===== src/rtl/mux_scan_ctrl.sv =====
// Scan sequencer for an 8:1 byte mux: walks enabled channels in ascending order,
// captures each mux byte and streams it out over valid/ready.
module mux_scan_ctrl #(
  parameter int unsigned NCH = 8,
  parameter int unsigned W   = 8
) (
  input  logic           clk,
  input  logic           reset,
  input  logic           start,
  input  logic [NCH-1:0] en_mask,
  input  logic [W-1:0]   mux_o,
  output logic           C2,
  output logic           C1,
  output logic           C0,
  output logic [W-1:0]   dout,
  output logic [2:0]     dout_ch,
  output logic           dout_valid,
  input  logic           dout_ready,
  output logic           busy,
  output logic           done
);

  localparam int unsigned CW  = 3;
  localparam int unsigned CW1 = CW + 1;

  localparam logic [1:0] S_IDLE = 2'd0;
  localparam logic [1:0] S_SEL  = 2'd1;
  localparam logic [1:0] S_OUT  = 2'd2;
  localparam logic [1:0] S_DONE = 2'd3;

  logic [1:0]     state, state_n;
  logic [NCH-1:0] mask, mask_n;
  logic [CW-1:0]  ch, ch_n;
  logic [W-1:0]   dout_n;
  logic [CW-1:0]  dout_ch_n;
  logic           dout_valid_n;
  logic [CW:0]    first_c, next_c;

  // Lowest set bit of m at index >= lo; MSB of the result flags a hit.
  function automatic logic [CW:0] find_from(input logic [NCH-1:0] m, input logic [CW:0] lo);
    logic [CW:0] r;
    r = '0;
    for (int i = NCH - 1; i >= 0; i--) begin
      if (m[i] && (CW1'(i) >= lo)) r = {1'b1, CW'(i)};
    end
    return r;
  endfunction

  always_comb first_c = find_from(en_mask, '0);
  always_comb next_c  = find_from(mask, CW1'(ch) + CW1'(1));

  // Next-state and next-output logic
  always_comb begin
    state_n      = state;
    mask_n       = mask;
    ch_n         = ch;
    dout_n       = dout;
    dout_ch_n    = dout_ch;
    dout_valid_n = dout_valid;
    case (state)
      S_IDLE: begin
        if (start) begin
          mask_n = en_mask;
          if (first_c[CW]) begin
            ch_n    = first_c[CW-1:0];
            state_n = S_SEL;
          end else begin
            state_n = S_DONE;
          end
        end
      end
      S_SEL: begin
        // mux has seen the current select for a full cycle, capture is safe
        dout_n       = mux_o;
        dout_ch_n    = ch;
        dout_valid_n = 1'b1;
        state_n      = S_OUT;
      end
      S_OUT: begin
        if (dout_ready) begin
          dout_valid_n = 1'b0;
          if (next_c[CW]) begin
            ch_n    = next_c[CW-1:0];
            state_n = S_SEL;
          end else begin
            state_n = S_DONE;
          end
        end
      end
      S_DONE: begin
        ch_n    = '0;
        state_n = S_IDLE;
      end
      default: state_n = S_IDLE;
    endcase
  end

  // State and registered outputs
  always_ff @(posedge clk) begin
    if (reset) begin
      state      <= S_IDLE;
      mask       <= '0;
      ch         <= '0;
      dout       <= '0;
      dout_ch    <= '0;
      dout_valid <= 1'b0;
      busy       <= 1'b0;
      done       <= 1'b0;
    end else begin
      state      <= state_n;
      mask       <= mask_n;
      ch         <= ch_n;
      dout       <= dout_n;
      dout_ch    <= dout_ch_n;
      dout_valid <= dout_valid_n;
      busy       <= (state_n != S_IDLE);
      done       <= (state_n == S_DONE);
    end
  end

  assign {C2, C1, C0} = ch;

endmodule


===== config.mk =====
export PLATFORM = ihp-sg13g2
export DESIGN_NAME = mux_scan_ctrl
export DESIGN_NICKNAME = d
export VERILOG_FILES = /design/src/rtl/mux_scan_ctrl.sv
export SDC_FILE = /design/constraint.sdc
export NUM_CORES = 1
export LEC_CHECK = 0
export BUFFER_PORTS_ARGS = -buffer_cell sg13g2_buf_4
export CAP_MARGIN = 20
export CORE_MARGIN = 20
export CORE_UTILIZATION = 54
export CTS_CLUSTER_SIZE = 4
export DETAILED_ROUTE_END_ITERATION = 10
export GPL_TIMING_DRIVEN = 0
export PLACE_DENSITY_LB_ADDON = 0.3
export SLEW_MARGIN = 10
export SYNTH_ARGS = -nofsm -noshare
export SYNTH_HDL_FRONTEND = slang
export SYNTH_SLANG_ARGS = --single-unit

===== constraint.sdc =====
create_clock -name clk -period 1.35 [get_ports clk]
set_input_delay 0.27 -clock clk [delete_from_list [all_inputs] [get_ports clk]]
set_output_delay 0.27 -clock clk [all_outputs]
set_load 0.005 [all_outputs]

==> results of run 1 <==
[placed cells by master, fill, tap and decap left out, drive strengths merged]
master	netlist	routed
buf	10	65
nand2	40	40
tiehi	1	26
dfrbpq	26	26
a21oi	24	24
nor2b	12	12
inv	6	8
nand2b	8	8
nor3	7	7
nor2	7	7
o21ai	6	6
nand3	6	6
a221oi	5	5
a22oi	3	3
or2	2	2
nand4	2	2
nor4	2	2
and2	1	1
a21o	1	1
and3	1	1
[final cells by class]
type / instances / area (um^2) / share of cell area, %
repair buffers: 50 / 633.2 / 18.23
plain buffers: 10 / 136.1 / 3.918
inverters: 6 / 32.66 / 0.9404
clock buffers: 5 / 45.36 / 1.306
tie cells: 26 / 188.7 / 5.434
flip-flops and latches: 26 / 1279 / 36.83
clock inverters: 2 / 10.89 / 0.3135
multi-input cells: 127 / 1147 / 33.02
[Yosys cell counts, drive strengths merged]
cell type | number | area [um^2]
nand4 | 2 | 21.77
o21ai | 6 | 54.43
tiehi | 1 | 7.258
nor3 | 7 | 63.50
dfrbpq | 26 | 1274
a22oi | 3 | 32.55
a221oi | 5 | 72.58
and2 | 1 | 9.072
and3 | 1 | 12.70
buf | 10 | 136.1
nor2b | 12 | 112.5
inv | 6 | 32.66
a21oi | 24 | 223.2
or2 | 2 | 21.77
nor2 | 7 | 54.43
nand2b | 8 | 78.02
a21o | 1 | 12.70
nand2 | 40 | 290.3
nor4 | 2 | 32.66
nand3 | 6 | 54.43
[final timing paths]
path / slack, ns / end / from / depth (start not counted)
max: -0.009 / ch[0] / ch[2] / 9
min: 0.23 / dout[2] / mux_o[2] / 3
max reg2reg: -0.009 / ch[0] / ch[2] / 9
min reg2reg: 0.31 / dout[6] / dout[6] / 2
[kinds of logic after synthesis]
group / Yosys count / share of synthesized area (%)
other: 1 / 0.2795
DFF: 26 / 49.06
buffers and inverters: 16 / 6.499
and+or+nand+nor: 88 / 28.93
AOI/OAI and AO/OA: 39 / 15.23
[sequential cells by signal, summed over array words and instances (netlist names)]
name        count
dout            8
state           2
done            1
ch              3
mask            7
dout_valid      1
dout_ch         3
busy            1
[per-stage QoR]
step                      instance area (um^2)  std cells
final                                     3473        252
after global routing                      3473        252
after CTS                                 3444        250
after detailed placement                  3358        240
after global placement                    3286        230
after floorplan                           2778        195
[per-layer routing]
metal / global-route usage, % / part of all wire (%)
Metal5: 0 / 0
Metal4: 0.1589 / 4.9
Metal3: 9.226 / 43
Metal2: 17.43 / 52
[report_power, final]
| group | total, W | internal (W) | switching [W] |
|---|---|---|---|
| sequential | 0.00114 | 0.00111 | 0.0000258 |
| clock | 0.000236 | 0.0000791 | 0.000157 |
| combinational | 0.000359 | 0.000186 | 0.000173 |
| total | 0.00173 | 0.00138 | 0.000356 |
[worst max-delay path, delay by kind of cell, from the launching register on]
kind / cells / cell delay (ns)
AO/OA/AOI/OAI: 1 / 0.15
buffers and inverters: 3 / 0.30
flip-flops: 1 / 0.23
AND/OR/NAND/NOR: 5 / 0.54
[what timing repair did]
action | CTS | global route
hold endpoints to repair | 0 | 0
setup buffers | 3 | 2
pin swaps | 1 | 3
setup endpoints to repair | 1 | 6
gates resized for setup | 0 | 8
==> flow_summary.yaml, run 1 <==
outcome:
  status: "finished, violations left"
  violations: "setup timing"
global_routing:
  grt_pass1_vias: 1360
  grt_max_degree: 9
  antenna_found_initial: 0
  grt-ovfl-total: 0
  grt_util_all_layers_pct: 6.427
  grt_pass1_wl_um: 8510
setup_path:
  critPathArrivalTime_ns: 1.43
  slowest_delay_ns: 0.23
  cp-end-kind: "flop"
  cp_max_fo: 8
  required_ns: 1.42
  worstSetupPathType: "flop to flop"
  critPathLaunchType: "flop"
  worstPathCellList: "buf_8 > buf_2 > nand2_1 > o21ai_1 > nand4_1 > nand3_1 > buf_4 > nor4_2 > nor3_1"
  slowest_stage: "dfrbpq_2"
power_and_ir_drop:
  p_leak_nw: 85.48
  ir_drop_v: 0.002570
  power_w: 0.001732
  powerDensity_nw_per_um2: 498.7
yosys:
  synth.avg_cell_area_um2: 15.27
  syn_inst: 170
  ys_types: 27
  seq_area_frac_synth_pct: 49.06
  ys_seq_elements: 26
  synthesis.area_um2: 2596
  ys_warn_count: 1
final_layout:
  final_core_util_pct: 78.19
  n_antenna_cell: 0
  syn_to_final_growth_pct: 33.75
  num-nets-final: 272
  fillers: 195
  drive_gt1_share_pct: 24.21
die:
  ios: 37
  nWellTaps: 0
  dieArea_um2: 11960
  coreArea_um2: 4442
  start_util_pct: 58.46
  die_h_um: 109.3
  die_w_um: 109.3
  fp-row-count: 17
sta:
  hold_viol_final: 0
  skew_ns: 0.001902
  drv_slew: 0
  fin_crit_sh_pct: 100.7
  setup-tns-final_ns: -0.008899
  setup_slack_ns: -0.008899
  slew_headroom_pct: 89.48
  worst_slew_pin_slew_ns: 0.2638
  timing.fmax_mhz: 735.9
  drv_fanout: 0
  post-route-min-period_ns: 1.359
  setup_viol: 1
  hold_ws_ns: 0.2251
place:
  dp_hpwl_um: 4368
  gp_congestion: 0.5370
  port-buffer-count: 35
  post-place-ws_ns: -0.03341
routing:
  drt-initial-drc-count: 135
  wl_metal4_um: 266
  wl_per_cell_um: 21.50
  viasPerCell: 5.552
  drtPass1Iterations: 4
  routed_wl_um: 5419
  num_vias: 1399
  wl_metal2_um: 2812
  ant_nets: 0
  dr_wl_metal3_um: 2341
  drc: 0
clock_network:
  cts_max_path_buffers: 2
  clkTransAtPathRegs_ns: 0.07
  cts_tree: "built"
  cts_buffers: 5
  cts-root-buf: "buf_2"
  clock-sinks: 26
  h-tree-depth: 2
  hold_buffers: 0
  clk_latency_ns: 0.20
job:
  drv_cap: 0
min_path:
  hold_class: "primary input to flop"
Note: power is estimated with default switching activity, not from simulation.
==> run 2: changes to the inputs <==
Settings changed: RECOVER_POWER set to 100.
Clock period 1.35 ns to 1.5 ns, I/O delays scaled along.
==> run 2 against run 1 <==
The flow now finishes without violations. Clock skew rose by 0.0013 ns. Clock power decreased by 11%. Combinational power fell by 18%. Final area shrank 2.1%. First-iteration DRC count is 17% higher. Register-to-register slack better by 0.13 ns. Sequential share of layout area rose by 0.65 points. Die area unchanged. Global-route usage shrank 0.077 points. Worst hold slack better by 0.033 ns. Fmax is 1.8% lower. Highest routed layer is now Metal5.
==> flow_summary.yaml, run 2 (synthesis results as in run 1) <==
clock_network:
  hold_buffers: 0
  clock-sinks: 26
  cts_setup_buffers: 0
  cts_tree: "built"
  h-tree-depth: 2
  cts_max_path_buffers: 2
  cts_buffers: 5
  cts-root-buf: "buf_2"
  ctsResizeCount: 0
  clk_latency_ns: 0.20
  clkTransAtPathRegs_ns: 0.07
routing:
  wl_metal2_um: 2644
  drc: 0
  routed.top_layer: "Metal5"
  viasPerCell: 5.579
  wl_per_cell_um: 21.02
  drtPass1Iterations: 4
  routed_wl_um: 5192
  num_vias: 1378
  wl_metal4_um: 328
  drt-initial-drc-count: 158
  ant_nets: 0
  dr_wl_metal3_um: 2209
global_routing:
  grt_max_degree: 9
  grt_util_all_layers_pct: 6.351
  grt_pass1_vias: 1342
  antenna_found_initial: 0
  grt-ovfl-total: 0
  grt_pass1_wl_um: 8409
sta:
  post-route-min-period_ns: 1.384
  hold_viol_final: 0
  timing.fmax_mhz: 722.6
  drv_slew: 0
  drv_fanout: 0
  setup_viol: 0
  worst_slew_pin_slew_ns: 0.2665
  slew_headroom_pct: 89.37
  rsz0062_at_grt: "false"
  skew_ns: 0.003156
  fin_crit_sh_pct: 92.25
  setup-tns-final_ns: 0
place:
  gp_congestion: 0.5370
  dp_hpwl_um: 4368
  port-buffer-count: 35
final_layout:
  n_antenna_cell: 0
  drive_gt1_share_pct: 13.77
  syn_to_final_growth_pct: 30.89
  layout_commonest_cell: "nand2_1"
  multi_input_area_um2: 1147
  largest-register: "dout"
  fillers: 200
  layout_common_cells: "nand2_1 (40), dfrbpq_1 (26), tiehi (26)"
  area.sequential_um2: 1274
  largest_reg_flops: 8
  largestRegisters: "dout (8), mask (7)"
  num-nets-final: 267
setup_path:
  slowest_delay_ns: 0.20
  critPathArrivalTime_ns: 1.45
  worstSetupPathType: "flop to flop"
  slowest_stage: "nand3_1"
  worstPathCellList: "buf_1 > buf_1 > nand2b_1 > buf_4 > buf_1 > nand2_1 > nand3_1 > nor2b_1 > nor3_1"
  cp_max_fo: 8
  cp-end-kind: "flop"
  required_ns: 1.56
  cpMostUsedCell: "buf_1"
  critPathLaunchType: "flop"
die:
  start_util_pct: 58.46
  nWellTaps: 0
  fp-row-count: 17
  die_w_um: 109.3
  die_h_um: 109.3
  coreArea_um2: 4442
  dieArea_um2: 11960
  ios: 37
power_and_ir_drop:
  ir_drop_v: 0.002482
  p_leak_nw: 84.81
  powerDensity_nw_per_um2: 448.1
  power_w: 0.001523
job:
  drv_cap: 0
outcome:
  status: "finished clean"
min_path:
  hold_class: "primary input to flop"
run 2: cell types whose count changed in the layout (fill, tap and decap cells not counted), sizes merged:
cell,before,now
dlygate4sd2,0,17
buf,65,43
run 2: metal layers:
| layer | vias to the layer above | track usage (%) |
|---|---|---|
| Metal3 | 49 | 9.166 |
| Metal2 | 597 | 17.16 |
| Metal4 | 4 | 0.1589 |
| Metal5 | - | 0 |
| Metal1 | 728 | - |
run 2: worst paths after layout:
kind         slack, ns  endpoint  cells after the start  startpoint
max               0.12     ch[0]                      9    state[0]
min               0.26   dout[2]                      3    mux_o[2]
max reg2reg       0.12     ch[0]                      9    state[0]
min reg2reg       0.30   dout[6]                      2     dout[6]
run 2: per-stage QoR:
step | area (um^2) | cells | util [%] | setup WS [ns] | hold WS, ns
after CTS | 3415 | 247 | 76.88 | 0.1247 | 0.2392
after floorplan | 2778 | 195 | - | 0.4261 | 0.2755
after detailed placement | 3358 | 240 | 75.61 | 0.08659 | 0.2901
after global placement | 3286 | 230 | 73.98 | 0.2756 | 0.2863
final | 3398 | 247 | 76.51 | 0.1162 | 0.2583
after global routing | 3398 | 247 | 76.51 | 0.02297 | 0.2283
run 2: final cells by class:
class                      instances  share of cell area (%)
timing repair buffer              45                   17.08
buffer                            10                   3.524
multi-input combinational        127                   33.74
clock inverter                     2                  0.3203
tie                               26                   5.553
inverter                           6                  0.9610
clock buffer                       5                   1.335
sequential                        26                   37.48
run 2: power by group:
| part | total [W] | internal [W] | switching (W) |
|---|---|---|---|
| registers | 0.00102 | 0.000997 | 0.0000196 |
| logic | 0.000296 | 0.000147 | 0.000149 |
| clock network | 0.000210 | 0.0000712 | 0.000139 |
run 2: worst max-delay path, delay by kind of cell, from the launching register on:
| kind | cells | cell delay, ns |
|---|---|---|
| AND/OR/NAND/NOR | 5 | 0.61 |
| buffers and inverters | 4 | 0.43 |
| flip-flops | 1 | 0.19 |
==> run 3: changes to the inputs <==
Settings changed: RECOVER_POWER 100 to unset.
==> run 3 against run 2 <==
Register-to-register slack about the same. Worst hold slack worse by 0.0039 ns. Sequential share of layout area down 0.18 points. Flip-flop and latch count unchanged. Fmax up 0.33%. First-iteration DRC count down 17%. Critical path depth down 1. Via count down 1.4%. Clock skew down 0.0015 ns. Clock power about the same.
==> flow_summary.yaml, run 3 (synthesis results as in run 1) <==
global_routing:
  grt_max_degree: 9
  grt_util_all_layers_pct: 6.351
  antenna_found_initial: 0
  grt_pass1_vias: 1342
  grt_pass1_wl_um: 8409
  grt-ovfl-total: 0
place:
  dp_hpwl_um: 4368
  gp_congestion: 0.5370
  post-place-ws_ns: 0.08659
  port-buffer-count: 35
  postPlaceCellArea_um2: 3358
  dpl.cell_count: 240
job:
  drv_cap: 0
die:
  die_h_um: 109.3
  ios: 37
  start_util_pct: 58.46
  fp-row-count: 17
  nWellTaps: 0
  coreArea_um2: 4442
  dieArea_um2: 11960
  die_w_um: 109.3
clock_network:
  cts_setup_buffers: 0
  hold_buffers: 0
  cts_buffers: 5
  cts_max_path_buffers: 2
  ctsResizeCount: 0
  cts-root-buf: "buf_2"
  clkTransAtPathRegs_ns: 0.07
  clk_latency_ns: 0.20
  h-tree-depth: 2
  clock-sinks: 26
  cts_tree: "built"
final_layout:
  largest_reg_flops: 8
  n_antenna_cell: 0
  layout_commonest_cell: "nand2_1"
  drive_gt1_share_pct: 21.05
  largestRegisters: "dout (8), mask (7)"
  layout_common_cells: "nand2_1 (40), buf_4 (37), dfrbpq_1 (26), tiehi (26), a21oi_1 (23)"
  num-nets-final: 267
  fillers: 198
  final_area_um2: 3415
  syn_to_final_growth_pct: 31.52
  area.sequential_um2: 1274
  largest-register: "dout"
  multi_input_area_um2: 1147
  fin_cells: 247
sta:
  post-route-min-period_ns: 1.379
  setup-tns-final_ns: 0
  slew_headroom_pct: 89.55
  rsz0062_at_grt: "false"
  drv_fanout: 0
  worst_slew_pin_slew_ns: 0.2621
  setup_slack_ns: 0.1207
  setup_viol: 0
  fin_crit_sh_pct: 91.95
  skew_ns: 0.001650
  hold_viol_final: 0
  drv_slew: 0
  timing.fmax_mhz: 725.0
routing:
  ant_nets: 0
  drtPass1Iterations: 4
  drt-initial-drc-count: 131
  wl_per_cell_um: 21.25
  routed_wl_um: 5249
  drc: 0
  viasPerCell: 5.502
  num_vias: 1359
setup_path:
  r2r_start: "ch[2]"
  cp-end-kind: "flop"
  slowest_stage: "dfrbpq_1"
  cp_num_buf_inv: 2
  worstSetupPathType: "flop to flop"
  slowest_delay_ns: 0.24
  cpLargestDelayFamily: "simple AND/OR/NAND/NOR gates"
  cp_max_fo: 8
  startpoint: "ch[2]"
  critPathArrivalTime_ns: 1.45
  critPathLaunchType: "flop"
  worstPathCellList: "buf_8 > buf_1 > nand2_1 > o21ai_1 > nand4_1 > nand3_1 > nor4_2 > nor3_1"
  required_ns: 1.57
power_and_ir_drop:
  power_w: 0.001539
  ir_drop_v: 0.002296
  p_leak_nw: 87.68
  powerDensity_nw_per_um2: 450.8
outcome:
  status: "finished clean"
min_path:
  hold_class: "primary input to flop"
  min_from: "mux_o[3]"
[run 3: worst paths after layout]
| kind | to | slack (ns) | cells after the start |
|---|---|---|---|
| min | dout[3] | 0.25 | 3 |
| max reg2reg | ch[0] | 0.12 | 8 |
| min reg2reg | dout[6] | 0.31 | 2 |
| max | ch[0] | 0.12 | 8 |
[run 3: worst register-to-register path: stages, from the launching register on]
cell	delay (ns)
dfrbpq_1	0.24
buf_8	0.10
buf_1	0.13
nand2_1	0.08
o21ai_1	0.15
nand4_1	0.19
nand3_1	0.15
nor4_2	0.08
nor3_1	0.12
[run 3: per-layer routing]
metal	track usage [%]	vias to the layer above	wire length, um
Metal1	-	726	-
Metal2	17.16	603	2805
Metal3	9.166	30	2269
Metal4	0.1589	0	173
Metal5	0	-	0
[run 3: stage by stage]
step                      hold WS, ns  utilization (%)
after floorplan                0.2755                -
after global placement         0.2863            73.98
after detailed placement       0.2901            75.61
after CTS                      0.2392            76.88
after global routing           0.2283            76.88
final                          0.2544            76.88
[run 3: final cells by class]
| type | instances | share of cell area (%) |
|---|---|---|
| tie cells | 26 | 5.526 |
| clock buffers | 5 | 1.328 |
| inverters | 6 | 0.9564 |
| repair buffers | 45 | 17.00 |
| multi-input cells | 127 | 33.58 |
| flip-flops and latches | 26 | 37.30 |
| plain buffers | 10 | 3.985 |
| clock inverters | 2 | 0.3188 |
[run 3: power by group]
group	switching (W)	internal, W	total, W
clock network	0.000141	0.0000711	0.000212
logic	0.000150	0.000156	0.000306
registers	0.0000234	0.000998	0.00102
total	0.000315	0.00122	0.00154
